The PDK used here is ASAP7 with modified .lib files: the timing, capacitance and power values were changed, while the .lef, .gds and wire RC files are unchanged. All results below are for the modified .lib, and differ from what the original PDK gives.

$ cat config.mk
export PLATFORM = asap7
export DESIGN_NAME = pcie_usp_reg_completer_flat
export DESIGN_NICKNAME = d
export VERILOG_FILES = /design/src/rtl/pcie_usp_reg_completer_if.sv /design/src/rtl/pcie_usp_reg_completer.sv /design/src/flat_wrapper.sv
export SDC_FILE = /design/constraint.sdc
export NUM_CORES = 1
export LEC_CHECK = 0
export BC_NLDM_LIB_FILES = /design/modified/asap7sc7p5t_AO_RVT_FF_nldm_211120.lib /design/modified/asap7sc7p5t_INVBUF_RVT_FF_nldm_220122.lib /design/modified/asap7sc7p5t_OA_RVT_FF_nldm_211120.lib /design/modified/asap7sc7p5t_SIMPLE_RVT_FF_nldm_211120.lib /design/modified/asap7sc7p5t_SEQ_RVT_FF_nldm_220123.lib
export BUFFER_PORTS_ARGS = -buffer_cell BUFx2_ASAP7_75t_R
export CAP_MARGIN = 20
export CORE_ASPECT_RATIO = 1.25
export CORE_MARGIN = 1
export CORE_UTILIZATION = 25
export CORNER = BC
export CTS_CLUSTER_SIZE = 12
export DETAILED_ROUTE_END_ITERATION = 6
export MAX_ROUTING_LAYER = M5
export PLACE_DENSITY = 0.39
export SLEW_MARGIN = 20
export SYNTH_ARGS = -nofsm -noshare
export SYNTH_HDL_FRONTEND = slang
export SYNTH_SLANG_ARGS = --single-unit
$ cat constraint.sdc
# times in ps, capacitances in fF
create_clock -name user_clk -period 350 [get_ports user_clk]
set_input_delay 87.5 -clock user_clk [delete_from_list [all_inputs] [get_ports user_clk]]
set_output_delay 87.5 -clock user_clk [all_outputs]
set_load 1 [all_outputs]
$ cat src/rtl/pcie_usp_reg_completer_if.sv
// rtl/pcie_usp_reg_completer_if.sv - CQ request / CC completion stream pair of the UltraScale+ PCIe core
interface pcie_usp_reg_completer_if #(
  parameter int DATA_WIDTH    = 64,
  parameter int KEEP_WIDTH    = DATA_WIDTH / 32,
  parameter int CQ_USER_WIDTH = 88,
  parameter int CC_USER_WIDTH = 33
);
  logic [DATA_WIDTH-1:0]    m_axis_cq_tdata;
  logic [KEEP_WIDTH-1:0]    m_axis_cq_tkeep;
  logic                     m_axis_cq_tlast;
  logic [CQ_USER_WIDTH-1:0] m_axis_cq_tuser;
  logic                     m_axis_cq_tvalid;
  logic                     m_axis_cq_tready;

  logic [DATA_WIDTH-1:0]    s_axis_cc_tdata;
  logic [KEEP_WIDTH-1:0]    s_axis_cc_tkeep;
  logic                     s_axis_cc_tlast;
  logic [CC_USER_WIDTH-1:0] s_axis_cc_tuser;
  logic                     s_axis_cc_tvalid;
  logic                     s_axis_cc_tready;

  // master = PCIe core side, slave = completer side
  modport master (
    output m_axis_cq_tdata, m_axis_cq_tkeep, m_axis_cq_tlast, m_axis_cq_tuser, m_axis_cq_tvalid,
    input  m_axis_cq_tready,
    input  s_axis_cc_tdata, s_axis_cc_tkeep, s_axis_cc_tlast, s_axis_cc_tuser, s_axis_cc_tvalid,
    output s_axis_cc_tready
  );

  modport slave (
    input  m_axis_cq_tdata, m_axis_cq_tkeep, m_axis_cq_tlast, m_axis_cq_tuser, m_axis_cq_tvalid,
    output m_axis_cq_tready,
    output s_axis_cc_tdata, s_axis_cc_tkeep, s_axis_cc_tlast, s_axis_cc_tuser, s_axis_cc_tvalid,
    input  s_axis_cc_tready
  );
endinterface

$ cat src/rtl/pcie_usp_reg_completer.sv
// rtl/pcie_usp_reg_completer.sv - single-DW BAR register completer on the UltraScale+ CQ/CC streams
module pcie_usp_reg_completer #(
  parameter int DATA_WIDTH    = 64,
  parameter int KEEP_WIDTH    = DATA_WIDTH / 32,
  parameter int CQ_USER_WIDTH = 88,
  parameter int CC_USER_WIDTH = 33,
  parameter int REG_ADDR_W    = 4
) (
  input  logic                  user_clk,
  input  logic                  user_reset_n,
  pcie_usp_reg_completer_if.slave axis,
  output logic [1:0]            pcie_cq_np_req,
  output logic                  reg_wr_pulse,
  output logic [REG_ADDR_W-1:0] reg_wr_index
);
  localparam int REG_COUNT = 2 ** REG_ADDR_W;
  localparam int ADDR_HI   = (REG_ADDR_W + 1 > 6) ? REG_ADDR_W + 1 : 6;

  typedef enum logic [2:0] {S_IDLE, S_DESC1, S_DATA, S_DROP, S_CC0, S_CC1} state_t;

  state_t                  state;
  logic [ADDR_HI:2]        addr_q;
  logic [3:0]              be_q;
  logic [31:0]             regs [REG_COUNT];
  logic                    cq_tready_q;
  logic                    cc_tvalid_q;
  logic                    cc_tlast_q;
  logic [DATA_WIDTH-1:0]   cc_tdata_q;
  logic [KEEP_WIDTH-1:0]   cc_tkeep_q;
  logic [DATA_WIDTH-1:0]   cc1_data_q;
  logic [KEEP_WIDTH-1:0]   cc1_keep_q;
  logic [1:0]              np_req_q;
  logic                    wr_pulse_q;
  logic [REG_ADDR_W-1:0]   wr_index_q;
  logic [CC_USER_WIDTH-1:0] cc_tuser_zero;

  logic                  cq_fire;
  logic [REG_ADDR_W-1:0] idx;
  logic [1:0]            be_lsb;
  logic [1:0]            be_msb;
  logic [12:0]           byte_cnt;
  logic [10:0]           d_dcount;
  logic [3:0]            d_type;
  logic [15:0]           d_req_id;
  logic [7:0]            d_tag;
  logic [2:0]            d_tc;
  logic [2:0]            d_attr;
  logic                  d_sc;
  logic [31:0]           dw0;
  logic [31:0]           dw1;
  logic [31:0]           dw2;
  logic                  unused_bits;

  assign cq_fire  = axis.m_axis_cq_tvalid & cq_tready_q;
  assign idx      = addr_q[REG_ADDR_W+1:2];
  assign d_dcount = axis.m_axis_cq_tdata[10:0];
  assign d_type   = axis.m_axis_cq_tdata[14:11];
  assign d_req_id = axis.m_axis_cq_tdata[31:16];
  assign d_tag    = axis.m_axis_cq_tdata[39:32];
  assign d_tc     = axis.m_axis_cq_tdata[59:57];
  assign d_attr   = axis.m_axis_cq_tdata[62:60];
  assign d_sc     = (d_dcount == 11'd1);

  always_comb begin
    be_lsb = 2'd0;
    if (be_q[0])      be_lsb = 2'd0;
    else if (be_q[1]) be_lsb = 2'd1;
    else if (be_q[2]) be_lsb = 2'd2;
    else if (be_q[3]) be_lsb = 2'd3;
    be_msb = 2'd0;
    if (be_q[3])      be_msb = 2'd3;
    else if (be_q[2]) be_msb = 2'd2;
    else if (be_q[1]) be_msb = 2'd1;
  end

  // An empty first_be still reports one byte, as for a zero-length read
  assign byte_cnt = (be_q == 4'd0) ? 13'd1 : ({11'd0, be_msb - be_lsb} + 13'd1);

  assign dw0 = {3'b000, d_sc ? byte_cnt : 13'd0, 9'd0, addr_q[6:2], be_lsb};
  assign dw1 = {d_req_id, 2'b00, d_sc ? 3'b000 : 3'b001, d_sc ? 11'd1 : 11'd0};
  assign dw2 = {1'b0, d_attr, d_tc, 17'd0, d_tag};

  assign cc_tuser_zero = '0;
  assign unused_bits   = ^{axis.m_axis_cq_tdata, axis.m_axis_cq_tkeep,
                           axis.m_axis_cq_tuser[CQ_USER_WIDTH-1:0]};

  always_ff @(posedge user_clk or negedge user_reset_n) begin
    if (!user_reset_n) begin
      state       <= S_IDLE;
      addr_q      <= '0;
      be_q        <= '0;
      cq_tready_q <= 1'b0;
      cc_tvalid_q <= 1'b0;
      cc_tlast_q  <= 1'b0;
      cc_tdata_q  <= '0;
      cc_tkeep_q  <= '0;
      cc1_data_q  <= '0;
      cc1_keep_q  <= '0;
      np_req_q    <= 2'b00;
      wr_pulse_q  <= 1'b0;
      wr_index_q  <= '0;
      for (int i = 0; i < REG_COUNT; i++) regs[i] <= '0;
    end else begin
      np_req_q   <= 2'b11;
      wr_pulse_q <= 1'b0;
      case (state)
        S_IDLE: begin
          cq_tready_q <= 1'b1;
          if (cq_fire) begin
            addr_q <= axis.m_axis_cq_tdata[ADDR_HI:2];
            be_q   <= axis.m_axis_cq_tuser[3:0];
            state  <= axis.m_axis_cq_tlast ? S_IDLE : S_DESC1;
          end
        end
        S_DESC1: begin
          if (cq_fire) begin
            if (d_type == 4'b0001 && d_sc && !axis.m_axis_cq_tlast) begin
              state <= S_DATA;
            end else if (d_type == 4'b0000 && axis.m_axis_cq_tlast) begin
              // Both completion beats are built here; read data is frozen at this edge
              state       <= S_CC0;
              cq_tready_q <= 1'b0;
              cc_tvalid_q <= 1'b1;
              cc_tlast_q  <= 1'b0;
              cc_tdata_q  <= {dw1, dw0};
              cc_tkeep_q  <= 2'b11;
              cc1_data_q  <= d_sc ? {regs[idx], dw2} : {32'd0, dw2};
              cc1_keep_q  <= d_sc ? 2'b11 : 2'b01;
            end else begin
              state <= axis.m_axis_cq_tlast ? S_IDLE : S_DROP;
            end
          end
        end
        S_DATA: begin
          if (cq_fire) begin
            if (axis.m_axis_cq_tkeep[0] && axis.m_axis_cq_tlast) begin
              for (int b = 0; b < 4; b++)
                if (be_q[b]) regs[idx][8*b +: 8] <= axis.m_axis_cq_tdata[8*b +: 8];
              wr_pulse_q <= 1'b1;
              wr_index_q <= idx;
              state      <= S_IDLE;
            end else begin
              state <= axis.m_axis_cq_tlast ? S_IDLE : S_DROP;
            end
          end
        end
        S_DROP: begin
          if (cq_fire && axis.m_axis_cq_tlast) state <= S_IDLE;
        end
        S_CC0: begin
          if (axis.s_axis_cc_tready) begin
            cc_tdata_q <= cc1_data_q;
            cc_tkeep_q <= cc1_keep_q;
            cc_tlast_q <= 1'b1;
            state      <= S_CC1;
          end
        end
        S_CC1: begin
          if (axis.s_axis_cc_tready) begin
            cc_tvalid_q <= 1'b0;
            cc_tlast_q  <= 1'b0;
            cc_tdata_q  <= '0;
            cc_tkeep_q  <= '0;
            cq_tready_q <= 1'b1;
            state       <= S_IDLE;
          end
        end
        default: state <= S_IDLE;
      endcase
    end
  end

  assign axis.m_axis_cq_tready = cq_tready_q;
  assign axis.s_axis_cc_tdata  = cc_tdata_q;
  assign axis.s_axis_cc_tkeep  = cc_tkeep_q;
  assign axis.s_axis_cc_tlast  = cc_tlast_q;
  assign axis.s_axis_cc_tuser  = cc_tuser_zero;
  assign axis.s_axis_cc_tvalid = cc_tvalid_q;
  assign pcie_cq_np_req        = np_req_q;
  assign reg_wr_pulse          = wr_pulse_q;
  assign reg_wr_index          = wr_index_q;
endmodule

$ cat src/flat_wrapper.sv
// flat-port wrapper written by rule: the top's interface ports become plain ports
module pcie_usp_reg_completer_flat 
#(
  parameter int DATA_WIDTH    = 64,
  parameter int KEEP_WIDTH    = DATA_WIDTH / 32,
  parameter int CQ_USER_WIDTH = 88,
  parameter int CC_USER_WIDTH = 33,
  parameter int REG_ADDR_W    = 4
)
  (user_clk, user_reset_n, pcie_cq_np_req, reg_wr_pulse, reg_wr_index, axis_m_axis_cq_tdata, axis_m_axis_cq_tkeep, axis_m_axis_cq_tlast, axis_m_axis_cq_tuser, axis_m_axis_cq_tvalid, axis_m_axis_cq_tready, axis_s_axis_cc_tdata, axis_s_axis_cc_tkeep, axis_s_axis_cc_tlast, axis_s_axis_cc_tuser, axis_s_axis_cc_tvalid, axis_s_axis_cc_tready);
  pcie_usp_reg_completer_if #(.DATA_WIDTH(DATA_WIDTH), .KEEP_WIDTH(KEEP_WIDTH), .CQ_USER_WIDTH(CQ_USER_WIDTH), .CC_USER_WIDTH(CC_USER_WIDTH)) axis_i ();
  input  logic user_clk;
  input  logic user_reset_n;
  output logic [1:0] pcie_cq_np_req;
  output logic reg_wr_pulse;
  output logic [REG_ADDR_W-1:0] reg_wr_index;
  input wire logic [$bits(axis_i.m_axis_cq_tdata)-1:0] axis_m_axis_cq_tdata;
  input wire logic [$bits(axis_i.m_axis_cq_tkeep)-1:0] axis_m_axis_cq_tkeep;
  input wire logic [$bits(axis_i.m_axis_cq_tlast)-1:0] axis_m_axis_cq_tlast;
  input wire logic [$bits(axis_i.m_axis_cq_tuser)-1:0] axis_m_axis_cq_tuser;
  input wire logic [$bits(axis_i.m_axis_cq_tvalid)-1:0] axis_m_axis_cq_tvalid;
  output wire logic [$bits(axis_i.m_axis_cq_tready)-1:0] axis_m_axis_cq_tready;
  output wire logic [$bits(axis_i.s_axis_cc_tdata)-1:0] axis_s_axis_cc_tdata;
  output wire logic [$bits(axis_i.s_axis_cc_tkeep)-1:0] axis_s_axis_cc_tkeep;
  output wire logic [$bits(axis_i.s_axis_cc_tlast)-1:0] axis_s_axis_cc_tlast;
  output wire logic [$bits(axis_i.s_axis_cc_tuser)-1:0] axis_s_axis_cc_tuser;
  output wire logic [$bits(axis_i.s_axis_cc_tvalid)-1:0] axis_s_axis_cc_tvalid;
  input wire logic [$bits(axis_i.s_axis_cc_tready)-1:0] axis_s_axis_cc_tready;
  assign axis_i.m_axis_cq_tdata = axis_m_axis_cq_tdata;
  assign axis_i.m_axis_cq_tkeep = axis_m_axis_cq_tkeep;
  assign axis_i.m_axis_cq_tlast = axis_m_axis_cq_tlast;
  assign axis_i.m_axis_cq_tuser = axis_m_axis_cq_tuser;
  assign axis_i.m_axis_cq_tvalid = axis_m_axis_cq_tvalid;
  assign axis_m_axis_cq_tready = axis_i.m_axis_cq_tready;
  assign axis_s_axis_cc_tdata = axis_i.s_axis_cc_tdata;
  assign axis_s_axis_cc_tkeep = axis_i.s_axis_cc_tkeep;
  assign axis_s_axis_cc_tlast = axis_i.s_axis_cc_tlast;
  assign axis_s_axis_cc_tuser = axis_i.s_axis_cc_tuser;
  assign axis_s_axis_cc_tvalid = axis_i.s_axis_cc_tvalid;
  assign axis_i.s_axis_cc_tready = axis_s_axis_cc_tready;
  pcie_usp_reg_completer #(.DATA_WIDTH(DATA_WIDTH), .KEEP_WIDTH(KEEP_WIDTH), .CQ_USER_WIDTH(CQ_USER_WIDTH), .CC_USER_WIDTH(CC_USER_WIDTH), .REG_ADDR_W(REG_ADDR_W)) u_core (.user_clk(user_clk), .user_reset_n(user_reset_n), .axis(axis_i), .pcie_cq_np_req(pcie_cq_np_req), .reg_wr_pulse(reg_wr_pulse), .reg_wr_index(reg_wr_index));
endmodule
$ cat asap7_excerpts/config.mk
# Excerpt of asap7/config.mk
# A value set with ?= is a default, which the design's own settings replace.
export DONT_USE_CELLS          = *x1p*_ASAP7* *xp*_ASAP7*
export DONT_USE_CELLS          += SDF* ICG*
export MIN_ROUTING_LAYER       ?= M2
export MIN_CLK_ROUTING_LAYER   ?= M4
export MAX_ROUTING_LAYER       ?= M7
$ cat asap7_excerpts/tech.lef
# Excerpt of asap7/lef/asap7_tech_1x_201209.lef
LAYER M2
  TYPE ROUTING ;
  DIRECTION HORIZONTAL ;
  WIDTH 0.018 ;
  PITCH 0.045 0.036 ;
END M2
LAYER M3
  TYPE ROUTING ;
  DIRECTION VERTICAL ;
  PITCH 0.036 ;
  WIDTH 0.018 ;
END M3
LAYER M4
  TYPE ROUTING ;
  DIRECTION HORIZONTAL ;
  PITCH 0.048 ;
  WIDTH 0.024 ;
END M4
LAYER M5
  TYPE ROUTING ;
  DIRECTION VERTICAL ;
  PITCH 0.048 ;
  WIDTH 0.024 ;
END M5
LAYER M6
  TYPE ROUTING ;
  DIRECTION HORIZONTAL ;
  PITCH 0.064 ;
  WIDTH 0.032 ;
END M6
LAYER M7
  TYPE ROUTING ;
  DIRECTION VERTICAL ;
  PITCH 0.064 ;
  WIDTH 0.032 ;
  TYPE ROUTING ;
  DIRECTION VERTICAL ;
END M7
# Excerpt of asap7/lef/asap7sc7p5t_28_R_1x_220121a.lef
SITE asap7sc7p5t
  CLASS CORE ;
  SIZE 0.054 BY 0.270 ;
END asap7sc7p5t
$ cat asap7_excerpts/setRC.tcl
# Excerpt of asap7/setRC.tcl
# kohm/um and fF/um, for estimates until the routed wires are extracted.
set_layer_rc -layer M2 -resistance 4.62311E-02 -capacitance 1.84542E-01
set_layer_rc -layer M3 -resistance 3.63251E-02 -capacitance 1.53955E-01
set_layer_rc -layer M4 -resistance 2.03083E-02 -capacitance 1.89434E-01
set_layer_rc -layer M5 -resistance 1.93005E-02 -capacitance 1.71593E-01
set_layer_rc -layer M6 -resistance 1.18619E-02 -capacitance 1.76146E-01
set_layer_rc -layer M7 -resistance 1.25311E-02 -capacitance 1.47030E-01
set_wire_rc -signal -resistance 3.23151E-02 -capacitance 1.73323E-01
set_wire_rc -clock -resistance 5.13971E-02 -capacitance 1.44549E-01
$ cat asap7_excerpts/modified/cells.lib
/* modified .lib (not the original values) */
/* An excerpt, not the whole library; the values are the modified ones that the flow read. It holds,
   for a selection of cell families, the type with the most total area after synthesis (run 1). Some
   cells of the worst setup path after synthesis (run 1) are included. Some of that path's arcs have
   their delay table, with only the index points near the path's slews and loads. Where several
   tables fit an arc's edges, the slowest sets its delay; tables that set no delay on this path are
   left out. The other tables are samples, cut to their first index points. All files have the units
   and conditions of the first. Everything else is left out. */
/* /design/modified/asap7sc7p5t_AO_RVT_FF_nldm_211120.lib (modified) */
library (asap7sc7p5t_AO_RVT_FF_nldm_211120) {
  delay_model : table_lookup;
  capacitive_load_unit (1,ff);
  leakage_power_unit : "1pW";
  time_unit : "1ps";
  voltage_unit : "1V";
  nom_voltage : 0.77;
  lu_table_template (delay_template_7x7_x1) {
    variable_1 : input_net_transition;
    variable_2 : total_output_net_capacitance;
  }
  cell (AO21x1_ASAP7_75t_R) {
    area : 0.08748;
    leakage_power () {
      value : 55.7703;
    }
    pin (Y) {
      direction : output;
      function : "(A1 * A2) + (B)";
      timing () {
        related_pin : "A1";
        timing_sense : positive_unate;
        timing_type : combinational;
        cell_rise (delay_template_7x7_x1) {
          index_1 ("5, 10");
          index_2 ("0.72, 1.44");
          values ( \
            "12.4286, 14.7214", \
            "13.3135, 15.6101" \
          );
        }
      }
    }
    pin (A1) {
      direction : input;
      capacitance : 0.514607;
      rise_capacitance : 0.514607;
      fall_capacitance : 0.507626;
    }
    pin (A2) {
      direction : input;
      capacitance : 0.526364;
      rise_capacitance : 0.526364;
      fall_capacitance : 0.526221;
    }
    pin (B) {
      direction : input;
      capacitance : 0.526604;
      rise_capacitance : 0.520259;
      fall_capacitance : 0.526604;
    }
  }
}
/* /design/modified/asap7sc7p5t_INVBUF_RVT_FF_nldm_220122.lib (modified) */
library (asap7sc7p5t_INVBUF_RVT_FF_nldm_211120) {
  lu_table_template (delay_template_7x7_x1) {
    variable_1 : input_net_transition;
    variable_2 : total_output_net_capacitance;
  }
  cell (BUFx2_ASAP7_75t_R) {
    area : 0.0729;
    leakage_power () {
      value : 57.4059;
    }
    pin (Y) {
      direction : output;
      function : "A";
    }
    pin (A) {
      direction : input;
      capacitance : 0.600124;
      rise_capacitance : 0.600124;
      fall_capacitance : 0.599774;
    }
  }
  cell (BUFx3_ASAP7_75t_R) {
    area : 0.08748;
    pin (Y) {
      direction : output;
      function : "A";
      timing () {
        related_pin : "A";
        timing_sense : positive_unate;
        timing_type : combinational;
        cell_fall (delay_template_7x7_x1) {
          index_1 ("5, 10, 20, 40");
          index_2 ("1.44, 2.88, 5.76, 11.52");
          values ( \
            "16.1931, 18.335, 21.9478, 28.3287", \
            "18.3396, 20.4831, 24.0868, 30.4703", \
            "22.4418, 24.5801, 28.1907, 34.5912", \
            "28.5377, 30.8474, 34.618, 41.1445" \
          );
        }
      }
    }
    pin (A) {
      direction : input;
      capacitance : 0.721254;
      rise_capacitance : 0.721101;
      fall_capacitance : 0.721254;
    }
  }
  cell (BUFx6f_ASAP7_75t_R) {
    area : 0.1458;
    pin (Y) {
      direction : output;
      function : "A";
      timing () {
        related_pin : "A";
        timing_sense : positive_unate;
        timing_type : combinational;
        cell_fall (delay_template_7x7_x1) {
          index_1 ("10, 20");
          index_2 ("5.76, 11.52");
          values ( \
            "19.9289, 23.6009", \
            "24.0527, 27.6574" \
          );
        }
      }
    }
    pin (A) {
      direction : input;
      capacitance : 1.38649;
      rise_capacitance : 1.38649;
      fall_capacitance : 1.3828;
    }
  }
  cell (INVx1_ASAP7_75t_R) {
    area : 0.04374;
    leakage_power () {
      value : 26.7453;
    }
    pin (Y) {
      direction : output;
      function : "!A";
      timing () {
        related_pin : "A";
        timing_sense : negative_unate;
        timing_type : combinational;
        cell_rise (delay_template_7x7_x1) {
          index_1 ("5, 10");
          index_2 ("0.72, 1.44");
          values ( \
            "6.02323, 8.31348", \
            "7.73729, 10.2637" \
          );
        }
      }
    }
    pin (A) {
      direction : input;
      capacitance : 0.519624;
      rise_capacitance : 0.519595;
      fall_capacitance : 0.519624;
    }
  }
}
/* /design/modified/asap7sc7p5t_OA_RVT_FF_nldm_211120.lib (modified) */
library (asap7sc7p5t_OA_RVT_FF_nldm_211120) {
  lu_table_template (delay_template_7x7_x1) {
    variable_1 : input_net_transition;
    variable_2 : total_output_net_capacitance;
  }
  power_lut_template (power_template_7x7_x1) {
    variable_1 : input_transition_time;
    variable_2 : total_output_net_capacitance;
  }
  cell (OA21x2_ASAP7_75t_R) {
    area : 0.10206;
    leakage_power () {
      value : 119.577;
    }
    pin (Y) {
      direction : output;
      function : "(A1 * B) + (A2 * B)";
      timing () {
        related_pin : "B";
        timing_sense : positive_unate;
        timing_type : combinational;
        when : "(A1 * !A2)";
        cell_rise (delay_template_7x7_x1) {
          index_1 ("10, 20");
          index_2 ("1.44, 2.88");
          values ( \
            "15.4248, 17.7192", \
            "17.0384, 19.3296" \
          );
        }
      }
      internal_power () {
        related_pin : "B";
        when : "(!A1 * A2)";
        rise_power (power_template_7x7_x1) {
          index_1 ("5, 10");
          index_2 ("1.44, 2.88, 5.76");
          values ( \
            "0.289641, 0.303045, 0.317982", \
            "0.281771, 0.294285, 0.310015" \
          );
        }
      }
    }
    pin (A1) {
      direction : input;
      capacitance : 0.469951;
      rise_capacitance : 0.463691;
      fall_capacitance : 0.469951;
    }
    pin (A2) {
      direction : input;
      capacitance : 0.492852;
      rise_capacitance : 0.492852;
      fall_capacitance : 0.4928;
    }
    pin (B) {
      direction : input;
      capacitance : 0.483604;
      rise_capacitance : 0.483604;
      fall_capacitance : 0.478232;
    }
  }
}
/* /design/modified/asap7sc7p5t_SIMPLE_RVT_FF_nldm_211120.lib (modified) */
library (asap7sc7p5t_SIMPLE_RVT_FF_nldm_250407) {
  lu_table_template (delay_template_7x7) {
    variable_1 : input_net_transition;
    variable_2 : total_output_net_capacitance;
  }
  power_lut_template (power_template_7x7) {
    variable_1 : input_transition_time;
    variable_2 : total_output_net_capacitance;
  }
  cell (AND3x1_ASAP7_75t_R) {
    area : 0.08748;
    cell_leakage_power : 55.4548;
    leakage_power () {
      value : 55.4548;
    }
    pin (Y) {
      direction : output;
      function : "(A * B * C)";
      timing () {
        related_pin : "A";
        timing_sense : positive_unate;
        timing_type : combinational;
        cell_rise (delay_template_7x7) {
          index_1 ("5, 10");
          index_2 ("0.72, 1.44");
          values ( \
            "20.2033, 23.4869", \
            "21.814, 25.0793" \
          );
        }
      }
    }
    pin (A) {
      direction : input;
      capacitance : 0.542257;
      rise_capacitance : 0.54151;
      fall_capacitance : 0.542257;
    }
    pin (B) {
      direction : input;
      capacitance : 0.508331;
      rise_capacitance : 0.508331;
      fall_capacitance : 0.499059;
    }
    pin (C) {
      direction : input;
      capacitance : 0.535696;
      rise_capacitance : 0.535696;
      fall_capacitance : 0.525787;
    }
  }
  cell (NAND2x1_ASAP7_75t_R) {
    area : 0.08748;
    cell_leakage_power : 45.2741;
    leakage_power () {
      value : 45.2741;
    }
    pin (Y) {
      direction : output;
      function : "(!A) + (!B)";
      internal_power () {
        related_pin : "B";
        rise_power (power_template_7x7) {
          index_1 ("5, 10, 20");
          index_2 ("0.72, 1.44");
          values ( \
            "0.344459, 0.376605", \
            "0.314167, 0.342057", \
            "0.303458, 0.320143" \
          );
        }
      }
    }
    pin (A) {
      direction : input;
      capacitance : 0.949502;
      rise_capacitance : 0.949502;
      fall_capacitance : 0.919873;
    }
    pin (B) {
      direction : input;
      capacitance : 0.950884;
      rise_capacitance : 0.949467;
      fall_capacitance : 0.950884;
    }
  }
  cell (NAND3x1_ASAP7_75t_R) {
    area : 0.16038;
    pin (Y) {
      direction : output;
      function : "(!A) + (!B) + (!C)";
      timing () {
        related_pin : "C";
        timing_sense : negative_unate;
        timing_type : combinational;
        cell_fall (delay_template_7x7) {
          index_1 ("5, 10, 20");
          index_2 ("0.72, 1.44, 2.88");
          values ( \
            "7.70062, 9.3479, 12.5804", \
            "8.60618, 10.3337, 13.5911", \
            "9.70576, 11.5792, 15.0898" \
          );
        }
      }
    }
    pin (A) {
      direction : input;
      capacitance : 1.2502;
      rise_capacitance : 1.24632;
      fall_capacitance : 1.2502;
    }
    pin (B) {
      direction : input;
      capacitance : 1.21612;
      rise_capacitance : 1.21612;
      fall_capacitance : 1.17663;
    }
    pin (C) {
      direction : input;
      capacitance : 1.1734;
      rise_capacitance : 1.1734;
      fall_capacitance : 1.12966;
    }
  }
  cell (NOR2x1_ASAP7_75t_R) {
    area : 0.08748;
    cell_leakage_power : 39.9094;
    leakage_power () {
      value : 39.9094;
    }
    pin (Y) {
      direction : output;
      function : "(!A * !B)";
      timing () {
        related_pin : "A";
        timing_sense : negative_unate;
        timing_type : combinational;
        cell_rise (delay_template_7x7) {
          index_1 ("5, 10");
          index_2 ("0.72, 1.44");
          values ( \
            "6.38392, 8.16131", \
            "7.53061, 9.36473" \
          );
        }
      }
    }
    pin (A) {
      direction : input;
      capacitance : 0.81708;
      rise_capacitance : 0.789563;
      fall_capacitance : 0.81708;
    }
    pin (B) {
      direction : input;
      capacitance : 0.828143;
      rise_capacitance : 0.828143;
      fall_capacitance : 0.826673;
    }
  }
  cell (OR4x1_ASAP7_75t_R) {
    area : 0.10206;
    cell_leakage_power : 93.5574;
    leakage_power () {
      value : 93.5574;
    }
    pin (Y) {
      direction : output;
      function : "(A) + (B) + (C) + (D)";
    }
    pin (A) {
      direction : input;
      capacitance : 0.486128;
      rise_capacitance : 0.486128;
      fall_capacitance : 0.484981;
    }
    pin (B) {
      direction : input;
      capacitance : 0.454097;
      rise_capacitance : 0.445587;
      fall_capacitance : 0.454097;
    }
    pin (C) {
      direction : input;
      capacitance : 0.453127;
      rise_capacitance : 0.443753;
      fall_capacitance : 0.453127;
    }
    pin (D) {
      direction : input;
      capacitance : 0.466528;
      rise_capacitance : 0.456336;
      fall_capacitance : 0.466528;
    }
  }
  cell (OR5x1_ASAP7_75t_R) {
    area : 0.11664;
    pin (Y) {
      direction : output;
      function : "(A) + (B) + (C) + (D) + (E)";
      timing () {
        related_pin : "E";
        timing_sense : positive_unate;
        timing_type : combinational;
        cell_fall (delay_template_7x7) {
          index_1 ("5, 10, 20");
          index_2 ("0.72, 1.44, 2.88");
          values ( \
            "29.3027, 32.2556, 37.0466", \
            "30.0798, 33.0253, 37.8264", \
            "31.4324, 34.3802, 39.1747" \
          );
        }
      }
    }
    pin (A) {
      direction : input;
      capacitance : 0.419832;
      rise_capacitance : 0.419832;
      fall_capacitance : 0.418423;
    }
    pin (B) {
      direction : input;
      capacitance : 0.386634;
      rise_capacitance : 0.378202;
      fall_capacitance : 0.386634;
    }
    pin (C) {
      direction : input;
      capacitance : 0.385151;
      rise_capacitance : 0.37631;
      fall_capacitance : 0.385151;
    }
    pin (D) {
      direction : input;
      capacitance : 0.385451;
      rise_capacitance : 0.375924;
      fall_capacitance : 0.385451;
    }
    pin (E) {
      direction : input;
      capacitance : 0.41562;
      rise_capacitance : 0.405486;
      fall_capacitance : 0.41562;
    }
  }
  cell (TIEHIx1_ASAP7_75t_R) {
    area : 0.04374;
    cell_leakage_power : 0.648635;
    leakage_power () {
      value : 0.648635;
    }
    pin (H) {
      direction : output;
      function : "1";
    }
  }
}
/* /design/modified/asap7sc7p5t_SEQ_RVT_FF_nldm_220123.lib (modified) */
library (asap7sc7p5t_SEQ_RVT_FF_nldm_220123) {
  lu_table_template (delay_template_7x7) {
    variable_1 : input_net_transition;
    variable_2 : total_output_net_capacitance;
  }
  power_lut_template (passive_power_template_7x1) {
    variable_1 : input_transition_time;
  }
  cell (DFFASRHQNx1_ASAP7_75t_R) {
    area : 0.37908;
    leakage_power () {
      value : 123.936;
    }
    pin (QN) {
      direction : output;
      function : "IQN";
      timing () {
        related_pin : "CLK";
        timing_sense : non_unate;
        timing_type : rising_edge;
        cell_rise (delay_template_7x7) {
          index_1 ("5, 10, 20");
          index_2 ("0.72, 1.44");
          values ( \
            "38.4217, 42.0948", \
            "39.9974, 43.681", \
            "42.8135, 46.4976" \
          );
        }
      }
    }
    pin (CLK) {
      direction : input;
      capacitance : 0.543404;
      rise_capacitance : 0.543404;
      fall_capacitance : 0.543195;
      internal_power () {
        when : "(!D * !RESETN * !SETN * !QN)";
        rise_power (passive_power_template_7x1) {
          index_1 ("5, 10");
          values ( \
            "0.52851, 0.520863" \
          );
        }
      }
    }
    pin (D) {
      direction : input;
      capacitance : 0.673303;
      rise_capacitance : 0.673303;
      fall_capacitance : 0.670152;
    }
    pin (RESETN) {
      direction : input;
      capacitance : 0.867142;
      rise_capacitance : 0.867142;
      fall_capacitance : 0.864327;
    }
    pin (SETN) {
      direction : input;
      capacitance : 1.25762;
      rise_capacitance : 1.25508;
      fall_capacitance : 1.25762;
    }
    ff (IQN,IQNN) {
      clear : "!SETN";
      clocked_on : "CLK";
      next_state : "!D";
      preset : "!RESETN";
    }
  }
}
(results with the modified .lib)
== The excerpt's cells in the synthesized netlist (run 1) ==
{| class="wikitable"
|+ Instances and area
! library cell !! count !! area (um^2)
|-
| DFFASRHQNx1 || 632 || 239.579
|-
| NAND2x1 || 681 || 59.574
|-
| OA21x2 || 440 || 44.906
|-
| BUFx2 || 237 || 17.277
|-
| INVx1 || 378 || 16.534
|-
| AO21x1 || 155 || 13.559
|-
| OR4x1 || 98 || 10.002
|-
| NOR2x1 || 113 || 9.885
|-
| BUFx3 || 94 || 8.223
|-
| AND3x1 || 46 || 4.024
|-
| BUFx6f || 15 || 2.187
|-
| OR5x1 || 2 || 0.233
|-
| NAND3x1 || 1 || 0.160
|-
| TIEHIx1 || 1 || 0.044
|-
| types not in the excerpt (19) || 406 || 48.129
|-
| all cells || 3299 || 474.317
|}

== Worst setup path after synthesis (run 1), arc by arc ==
Ideal clock, no wire load.

* Path type: input -> register
* Input arrival: 87.5 ps

{| class="wikitable"
|+ Arc by arc
! library cell !! arc !! transitions !! input slew (ps) !! output load (fF) !! arc delay (ps)
|-
| NAND3x1 || C -> Y || rise -> fall || 0.0 || 0.42 || 6.1
|-
| OR5x1 || E -> Y || fall -> fall || 9.7 || 1.38 || 32.7
|-
| BUFx6f || A -> Y || fall -> fall || 14.1 || 6.54 || 22.1
|-
| BUFx3 || A -> Y || fall -> fall || 12.1 || 4.83 || 23.8
|-
| OR3x1 || A -> Y || fall -> fall || 15.1 || 0.72 || 19.2
|-
| BUFx3 || A -> Y || fall -> fall || 8.5 || 6.31 || 24.0
|-
| BUFx2 || A -> Y || fall -> fall || 18.1 || 5.84 || 31.5
|-
| NAND2x1 || B -> Y || fall -> rise || 23.4 || 0.48 || 10.9
|-
| OA21x2 || B -> Y || rise -> rise || 13.0 || 0.67 || 14.7
|}

* Arrival time: 272.6 ps
* Required time: 334.8 ps
* Setup slack: 62.1 ps

(results with the modified .lib)
==> out/qor.yml, run 1 <==
final_layout:
  nFillCells: 8552
  drive_above_1_share_pct: 26.90
  area_growth_pct: 13.07
  fin_area_um2: 536.3
  fin_util_pct: 28.38
  nNetsFinal: 4088
  antenna_cells: 0
clock_tree:
  clk_latency_ps: 103
  cts_max_path_buffers: 3
  cts.sinks: 632
  cts_root_buf: "BUFx16f"
  cts_inserted_buffers: 58
  cts_max_level: 2
  clkTransAtPathRegs_ps: 15
  cts_tree: "built"
  cts_setup_buffers: 0
placement:
  io_buffers: 116
  routabilityCongestion: 0.5721
  dpl-instance-area_um2: 509.9
  hpwl_mm: 8.413
timing:
  drv_slew: 0
  min_period_ps: 326.3
  worstMarginPinSlew_ps: 177.1
  fin_crit_sh_pct: 93.22
  final.setup.tns_ps: 0
  finClkSkew_ps: 10.77
  final-hold-violation-count: 0
  slew_headroom_pct: 44.65
  setup_viol: 0
  rsz0062_at_grt: "false"
  max_freq_mhz: 3065
yosys:
  synth.cell_area_um2: 474.3
  ys_ff_latch: 632
  async_flop_share_pct: 100.0
  synth_flop_cell: "DFFASRHQNx1"
  synth_top_area_share_pct: 50.51
  yosysSeqAreaShare_pct: 50.51
  yosysWarnings: 1
  synth.most_common_cell: "NAND2x1"
  yosys-top-cells-area: "DFFASRHQNx1, NAND2x1, OA21x2, OA211x2, BUFx2"
  synthTopCellsByCount: "NAND2x1, DFFASRHQNx1, OA21x2, INVx1, OA211x2"
  avgSynthCellArea_um2: 0.1438
  yosys.area.top_type: "DFFASRHQNx1"
  synthDistinctLibCells: 33
  syn_inst: 3299
drt:
  dr_wl_m4_um: 616
  ant_nets: 0
  drtIter0Drc: 652
  wl_m3_mm: 6.700
  avgViaCountPerCell: 7.282
  wl_per_cell_um: 3.016
  wirelength_mm: 13.21
  vias: 31900
  drc: 0
  dr.pass1.iters: 4
  wl_m2_mm: 5.594
floorplanning:
  rows: 180
  dieWidth_um: 40.96
  fp.dieH_um: 50.70
  dieArea_um2: 2077
  core-area_um2: 1890
  start_util_pct: 25.10
  ioPinCount: 268
power_and_ir_drop:
  clockPowerShare_pct: 41.3
  p_int_mw: 10.39
  pwr-share-seq_pct: 32.9
  powerDensity_nw_per_um2: 24570
  power_mw: 13.18
  vdd_ir_drop_max_v: 0.008656
  leakage_nw: 242.2
  power_frac_comb_pct: 25.8
  p_sw_share_pct: 21.16
  power_switching_mw: 2.789
worst_hold_path:
  min_to: "u_core.cc1_data_q[5]"
  hp-class: "in -> reg"
  hold_path.startpoint: "axis_m_axis_cq_tdata[37]"
  min_path_cells: 3
global_routing:
  gr-total-overflow: 0
  grt_pass1_vias: 27860
  grt_max_degree: 98
  grt_usage_pct: 9.749
  grt_pass1_wl_mm: 18.74
critical_path:
  arrival_ps: 411
  worst-r2r-cell-count: 6
  path_max_fanout: 24
  endpoint_kind: "register"
  critPathLaunch: "u_core.state[0]"
  r2r_setup_slack_ps: 24
  r2r-end: "u_core.regs[92]"
  path_class: "reg -> reg"
  cp.required_ps: 435
  rr_startpoint: "u_core.state[0]"
  crit_path_start_kind: "register"
run:
  maxCapViolCount: 0
run_status:
  status: "finished clean"
## final cells by class
cell class	instances	area, um2	area share (%)
tap	451	13.15	2.452
clock inverter	2	0.2770	0.05165
tie	681	29.79	5.554
inverter	381	16.80	3.132
clock buffer	59	25.22	4.703
timing repair buffer	237	21.29	3.969
multi-input combinational	1938	190.2	35.47
sequential	632	239.6	44.67
## stage by stage
step / hold slack (ps) / instances / setup slack [ps]
after floorplan: 35.43 / 3978 / 62.14
after global placement: 37.11 / 4307 / 6.036
after detailed placement: 37.53 / 4307 / 6.385
after CTS: 1.562 / 4381 / 22.08
after global routing: 7.278 / 4381 / 11.81
final: 14.67 / 4381 / 23.73
## cells in the final DEF (no fill, tap or decap), drive strengths merged, types with 17 or more instances in the layout
master	count
AND2	17
AND3	46
AO21	155
AO221	22
AO222	32
BUF	296
DFFASRHQN	632
INV	383
NAND2	681
NOR2	113
OA21	440
OA211	262
OR3	35
OR4	98
TIEHI	633
TIELO	48
## worst max-delay path by stage
stage / to / depth (start not counted) / slack (ps)
3_3_place_gp: u_core.regs[93] / 7 / 6
5_1_grt: u_core.regs[310] / 6 / 12
6_report: u_core.regs[92] / 6 / 24
4_1_cts: u_core.regs[311] / 6 / 22
3_5_place_dp: u_core.regs[93] / 7 / 6
2_1_floorplan: u_core.regs[398] / 9 / 62
## state kept, by name (all words and copies together) (netlist names)
signal,cells
u_core.be_q,4
u_core.regs,512
u_core.reg_wr_pulse,1
u_core.axis.s_axis_cc_tdata,49
u_core.axis.m_axis_cq_tready,1
u_core.axis.s_axis_cc_tlast,1
u_core.state,3
u_core.pcie_cq_np_req,1
u_core.axis.s_axis_cc_tkeep,2
u_core.axis.s_axis_cc_tvalid,1
u_core.cc1_keep_q,2
u_core.reg_wr_index,4
u_core.addr_q,5
u_core.cc1_data_q,46
## logic make-up after synthesis
family	Yosys count	synth area share, %
compound gates	928	21.09
buf+inv	727	9.366
flops	632	50.51
other cells	2	0.01844
simple gates	1010	19.02
## power by group through the flow
stage	combinational [mW]	sequential (mW)	clock [mW]
finish	3.40	4.34	5.44
global route	3.57	4.35	5.62
CTS	3.44	4.34	5.51
detailed placement	3.43	4.43	0
global placement	3.43	4.43	0
floorplan	2.76	4.37	0
## layer usage
layer / global-route usage (%) / share of wire, % / vias to the layer above
M7: - / 0 / -
M6: - / 0 / 0
M5: 1.252 / 2.3 / 0
M4: 1.267 / 4.7 / 175
M3: 15.99 / 51 / 1067
M2: 17.80 / 42 / 19270
M1: - / - / 11390
## critical path, stage by stage, from the launching register on
cell         delay, ps
DFFASRHQNx1         64
INVx1               30
OR5x1               49
BUFx3               42
OR4x1               61
NAND2x1             23
OA21x2              16
## repair_timing
action | 4_1_cts | 5_1_grt
resized for setup | 0 | 0
setup endpoints to repair | 0 | 0
endpoints found under the hold margin | 16 | 0
hold buffers | 13 | 0
Power figures use the tool's default switching activity.
==> run 2, diff against run 1 <==
--- a/config.mk
+++ b/config.mk
@@ -15,7 +15,7 @@
 export CTS_CLUSTER_SIZE = 12
 export DETAILED_ROUTE_END_ITERATION = 6
 export MAX_ROUTING_LAYER = M5
-export PLACE_DENSITY = 0.39
+export PLACE_DENSITY = 0.4
 export SLEW_MARGIN = 20
 export SYNTH_ARGS = -nofsm -noshare
 export SYNTH_HDL_FRONTEND = slang
==> constraint.sdc (replaced) <==
# times in ps, capacitances in fF
create_clock -name user_clk -period 290 [get_ports user_clk]
set_input_delay 72.5 -clock user_clk [delete_from_list [all_inputs] [get_ports user_clk]]
set_output_delay 72.5 -clock user_clk [all_outputs]
set_load 1 [all_outputs]
(results with the modified .lib)
==> run 2 against run 1 <==
  * Utilization grew 0.90 points
  * Routed wire length rose by 0.30%
  * Worst setup slack worse by 15 ps
  * Largest power group unchanged
  * Cell count up 3.4%
  * Global-route usage up 0.079 points
==> out/qor.yml, run 2 (synthesized netlist as in run 1, its figures left out) <==
run_status:
  status: "finished clean"
placement:
  place_inst: 4417
  io_buffers: 116
  hpwl_mm: 8.727
  routabilityCongestion: 0.5969
power_and_ir_drop:
  powerDensity_nw_per_um2: 28950
  vdd_ir_drop_max_v: 0.01039
  leakage_nw: 259.4
critical_path:
  endpoint_kind: "register"
  worst-r2r-cell-count: 7
  cp_common_cell: "BUFx6f"
  rr_startpoint: "u_core.state[0]"
  slowest_stage: "OR5x1"
  path_cells: "INVx1 > OR5x1 > BUFx6f > OR4x1 > BUFx6f > NAND2x1 > OA21x2"
  path_class: "reg -> reg"
  arrival_ps: 363
  cp.required_ps: 372
  r2r-end: "u_core.regs[94]"
  path_max_fanout: 21
  slowest_delay_ps: 53
  endpoint: "u_core.regs[94]"
  r2r_setup_slack_ps: 8
  crit_path_start_kind: "register"
  critPathLaunch: "u_core.state[0]"
floorplanning:
  core-area_um2: 1890
  dieArea_um2: 2077
  dieWidth_um: 40.96
  rows: 180
  ioPinCount: 268
  fp.dieH_um: 50.70
  start_util_pct: 25.10
worst_hold_path:
  hold_path.startpoint: "axis_m_axis_cq_tdata[35]"
  hp-class: "in -> reg"
timing:
  rsz0062_at_grt: "false"
  setup_viol: 0
  finClkSkew_ps: 11.59
  worstMarginPinSlew_ps: 195.0
  final-hold-violation-count: 0
  max_freq_mhz: 3552
  min_period_ps: 281.5
  slew_headroom_pct: 39.05
  fin_crit_sh_pct: 97.08
  drv_slew: 0
  hold_slack_ps: 15.57
drt:
  avgViaCountPerCell: 7.193
  dr.pass1.iters: 5
  drc: 0
  wirelength_mm: 13.25
  wl_per_cell_um: 2.925
  vias: 32590
  drtIter0Drc: 673
  ant_nets: 0
clock_tree:
  cts_root_buf: "BUFx16f"
  clk_latency_ps: 103
  cts_max_level: 2
  cts.sinks: 632
  cts_max_path_buffers: 3
  cts_tree: "built"
  cts_inserted_buffers: 58
  clkTransAtPathRegs_ps: 15
global_routing:
  grt_max_degree: 67
  grt_pass1_vias: 28330
  gr-total-overflow: 0
  grt_pass1_wl_mm: 18.93
  grt_usage_pct: 9.828
final_layout:
  regMostFlops: "u_core.regs"
  fin_cells: 4531
  antenna_cells: 0
  area_growth_pct: 16.66
  layout_commonest_cell: "NAND2x1"
  largest_register_ffs: 512
  nNetsFinal: 4237
  drive_above_1_share_pct: 29.61
  nFillCells: 8702
  most-common-layout-cells: "NAND2x1, TIEHIx1, DFFASRHQNx1, OA21x2, INVx1"
run:
  maxCapViolCount: 0
run 2: worst min path at each step:
stage          slack, ps                               to  cells past startpoint
2_1_floorplan         35  u_core.axis.s_axis_cc_tdata[16]                      1
3_3_place_gp          37     u_core.axis.s_axis_cc_tvalid                      1
3_5_place_dp          37     u_core.axis.s_axis_cc_tvalid                      1
4_1_cts              0.2             u_core.cc1_data_q[3]                      4
5_1_grt                7                 u_core.regs[321]                      3
6_report              16             u_core.cc1_data_q[3]                      4
run 2: metal layers:
metal / part of all wire (%) / GRT usage [%] / up-vias / routed length (um)
M7: 0 / - / - / 0
M6: 0 / - / 0 / 0
M5: 2.0 / 1.108 / 0 / 259
M4: 4.6 / 1.167 / 178 / 610
M3: 51 / 16.24 / 1109 / 6791
M2: 42 / 18.04 / 19610 / 5593
M1: - / - / 11690 / -
run 2: where the power goes:
group	internal [mW]	total, mW	leakage, nW	switching (mW)
logic	2.47	4.29	190	1.81
registers	5.03	5.20	51.8	0.175
clock network	5.12	6.52	17.6	1.41
total	12.6	16.0	259	3.39
run 2: repair_timing:
item	CTS	global route
setup buffers	1	1
cloned	0	0
endpoints found under the setup margin	1	13
resized for setup	0	1
pin swaps	0	0
hold endpoints to repair	193	0
hold buffers	50	0
run 2: per-stage QoR:
step | area [um2] | setup TNS (ps) | util [%] | power [mW] | setup slack [ps]
after floorplan | 504.0 | 0 | - | 8.599 | 17.14
after global placement | 523.8 | -4666 | 27.72 | 9.617 | -23.74
after detailed placement | 523.8 | -4575 | 27.72 | 9.612 | -24.19
after CTS | 553.2 | 0 | 29.28 | 16.14 | 4.229
after global routing | 553.3 | 0 | 29.28 | 16.43 | 0.9332
final | 553.3 | 0 | 29.28 | 16.02 | 8.481
run 2: final cells by class:
class | instances | area [um2] | area share, %
inverters | 381 | 16.80 | 3.035
well taps | 451 | 13.15 | 2.377
clock inverters | 4 | 0.9040 | 0.1634
clock buffers | 58 | 24.79 | 4.479
flip-flops and latches | 632 | 239.6 | 43.30
tie cells | 681 | 29.79 | 5.383
multi-input cells | 1938 | 190.2 | 34.38
repair buffers | 386 | 38.10 | 6.885
run 2: critical path, delay by kind of cell, from the launching register on:
family | cells | cell delay [ps]
buffers and inverters | 3 | 80
AO/OA/AOI/OAI | 1 | 16
AND/OR/NAND/NOR | 3 | 99
flip-flops | 1 | 45
==> run 3, diff against run 2 <==
--- a/config.mk
+++ b/config.mk
@@ -12,10 +12,12 @@
 export CORE_MARGIN = 1
 export CORE_UTILIZATION = 25
 export CORNER = BC
+export CTS_BUF_LIST = BUFx8_ASAP7_75t_R BUFx16f_ASAP7_75t_R
 export CTS_CLUSTER_SIZE = 12
 export DETAILED_ROUTE_END_ITERATION = 6
 export MAX_ROUTING_LAYER = M5
 export PLACE_DENSITY = 0.4
+export RECOVER_POWER = 25
 export SLEW_MARGIN = 20
 export SYNTH_ARGS = -nofsm -noshare
 export SYNTH_HDL_FRONTEND = slang
(results with the modified .lib)
==> run 3 against run 2 <==
  * The flow now finishes with violations (max-slew violations)
  * Routed wire length shrank 0.27%
  * Worst setup slack gained 5.2 ps
  * Fmax grew 1.9%
  * Highest routed layer unchanged
==> out/qor.yml, run 3 (synthesized netlist as in run 1, its figures left out) <==
drt:
  dr.pass1.iters: 6
  avgViaCountPerCell: 7.158
  ant_nets: 0
  vias: 32250
  wirelength_mm: 13.22
  drc: 0
  wl_per_cell_um: 2.933
  drtIter0Drc: 676
final_layout:
  nFillCells: 8742
  antenna_cells: 0
  layout_commonest_cell: "NAND2x1"
  fin_util_pct: 28.82
  area_growth_pct: 14.82
  regMostFlops: "u_core.regs"
  drive_above_1_share_pct: 29.20
  most-common-layout-cells: "NAND2x1, TIEHIx1, DFFASRHQNx1, OA21x2, INVx1"
  nNetsFinal: 4212
  largest_register_ffs: 512
clock_tree:
  cts_tree: "built"
  cts_max_level: 2
  cts_max_path_buffers: 3
  clkTransAtPathRegs_ps: 14
  cts_inserted_buffers: 58
  cts_root_buf: "BUFx16f"
  cts.sinks: 632
  clk_latency_ps: 98
placement:
  routabilityCongestion: 0.5969
  io_buffers: 116
  post-place-ws_ps: -24.19
  hpwl_mm: 8.727
timing:
  fin_crit_sh_pct: 95.27
  rsz0062_at_grt: "false"
  finClkSkew_ps: 11.74
  slew_headroom_pct: -2.282
  final-hold-violation-count: 0
  setup_viol: 0
  worstMarginPinSlew_ps: 327.3
  final.setup.tns_ps: 0
  max_freq_mhz: 3619
  layout_setup_ws_ps: 13.71
  drv_slew: 18
  min_period_ps: 276.3
critical_path:
  path_max_fanout: 21
  arrival_ps: 351
  path_class: "reg -> reg"
  critPathLaunch: "u_core.state[0]"
  crit_path_start_kind: "register"
  cp.required_ps: 365
  endpoint_kind: "register"
  rr_startpoint: "u_core.state[0]"
power_and_ir_drop:
  leakage_nw: 253.5
  power_mw: 14.47
  powerDensity_nw_per_um2: 26570
  vdd_ir_drop_max_v: 0.01011
run_status:
  status: "finished with violations"
  violations: "max-slew violations"
floorplanning:
  dieWidth_um: 40.96
  fp.dieH_um: 50.70
  rows: 180
  dieArea_um2: 2077
  ioPinCount: 268
  core-area_um2: 1890
  start_util_pct: 25.10
global_routing:
  grt_max_degree: 67
  grt_pass1_wl_mm: 18.88
  gr-total-overflow: 0
  grt_pass1_vias: 28150
  grt_usage_pct: 9.812
run:
  maxCapViolCount: 0
worst_hold_path:
  hold_path.startpoint: "axis_m_axis_cq_tdata[22]"
  hp-class: "in -> reg"
[run 3: cell types whose count changed in the layout (fill, tap and decap cells not counted), sizes merged]
cell,delta
BUF,-25
[run 3: layout make-up]
class	instances	area, um2	area share (%)
Clock buffer	58	18.60	3.416
Clock inverter	4	0.9040	0.1660
Inverter	381	16.80	3.084
Multi-Input combinational cell	1938	190.3	34.94
Sequential cell	632	239.6	43.99
Tap cell	451	13.15	2.415
Tie cell	681	29.79	5.470
Timing Repair Buffer	361	35.52	6.522
[run 3: metrics by stage]
stage | area (um2) | hold WS [ps] | std cells
3_5_place_dp | 523.8 | 37.08 | 4417
6_report | 544.6 | 13.29 | 4506
3_3_place_gp | 523.8 | 37.08 | 4417
5_1_grt | 544.6 | 7.850 | 4506
4_1_cts | 545.2 | 0.1288 | 4505
2_1_floorplan | 504.0 | 35.43 | 3978
[run 3: critical path, stage by stage (launching register included)]
cell and delay, ps:
DFFASRHQNx1 45, INVx1 22, OR5x2 50, BUFx6f 32
OR4x1 29, BUFx6f 23, NAND2x1 15, OA21x2 15
[run 3: timing repair]
item                                   CTS  global route
hold buffers                            26             0
setup endpoints to repair                0            19
gates resized for setup                  0             2
endpoints found under the hold margin   54             0
setup buffers                            0             1
[run 3: power breakdown]
part	internal (mW)	switching [mW]
clock network	3.59	1.40
logic	2.45	1.81
registers	5.04	0.174
[run 3: per-layer routing]
layer  up-vias  wire length (um)  part of all wire [%]  GRT usage (%)
M1       11640                 -                     -              -
M2       19410              5589                    42          18.08
M3        1029              6779                    51          16.17
M4         172               581                   4.4          1.110
M5           0               268                   2.0          1.141
M6           0                 0                     0              -
M7           -                 0                     0              -
[run 3: final timing paths]
path | end | slack (ps) | depth (start not counted)
worst max-delay path | u_core.regs[375] | 14 | 7
worst min-delay path | u_core.regs[278] | 13 | 2
worst max register to register | u_core.regs[375] | 14 | 7
worst min register to register | u_core.axis.s_axis_cc_tvalid | 38 | 1
max in group asynchronous | u_core.regs[132] | 79 | 3
min in group asynchronous | u_core.cc1_data_q[58] | 76 | 3
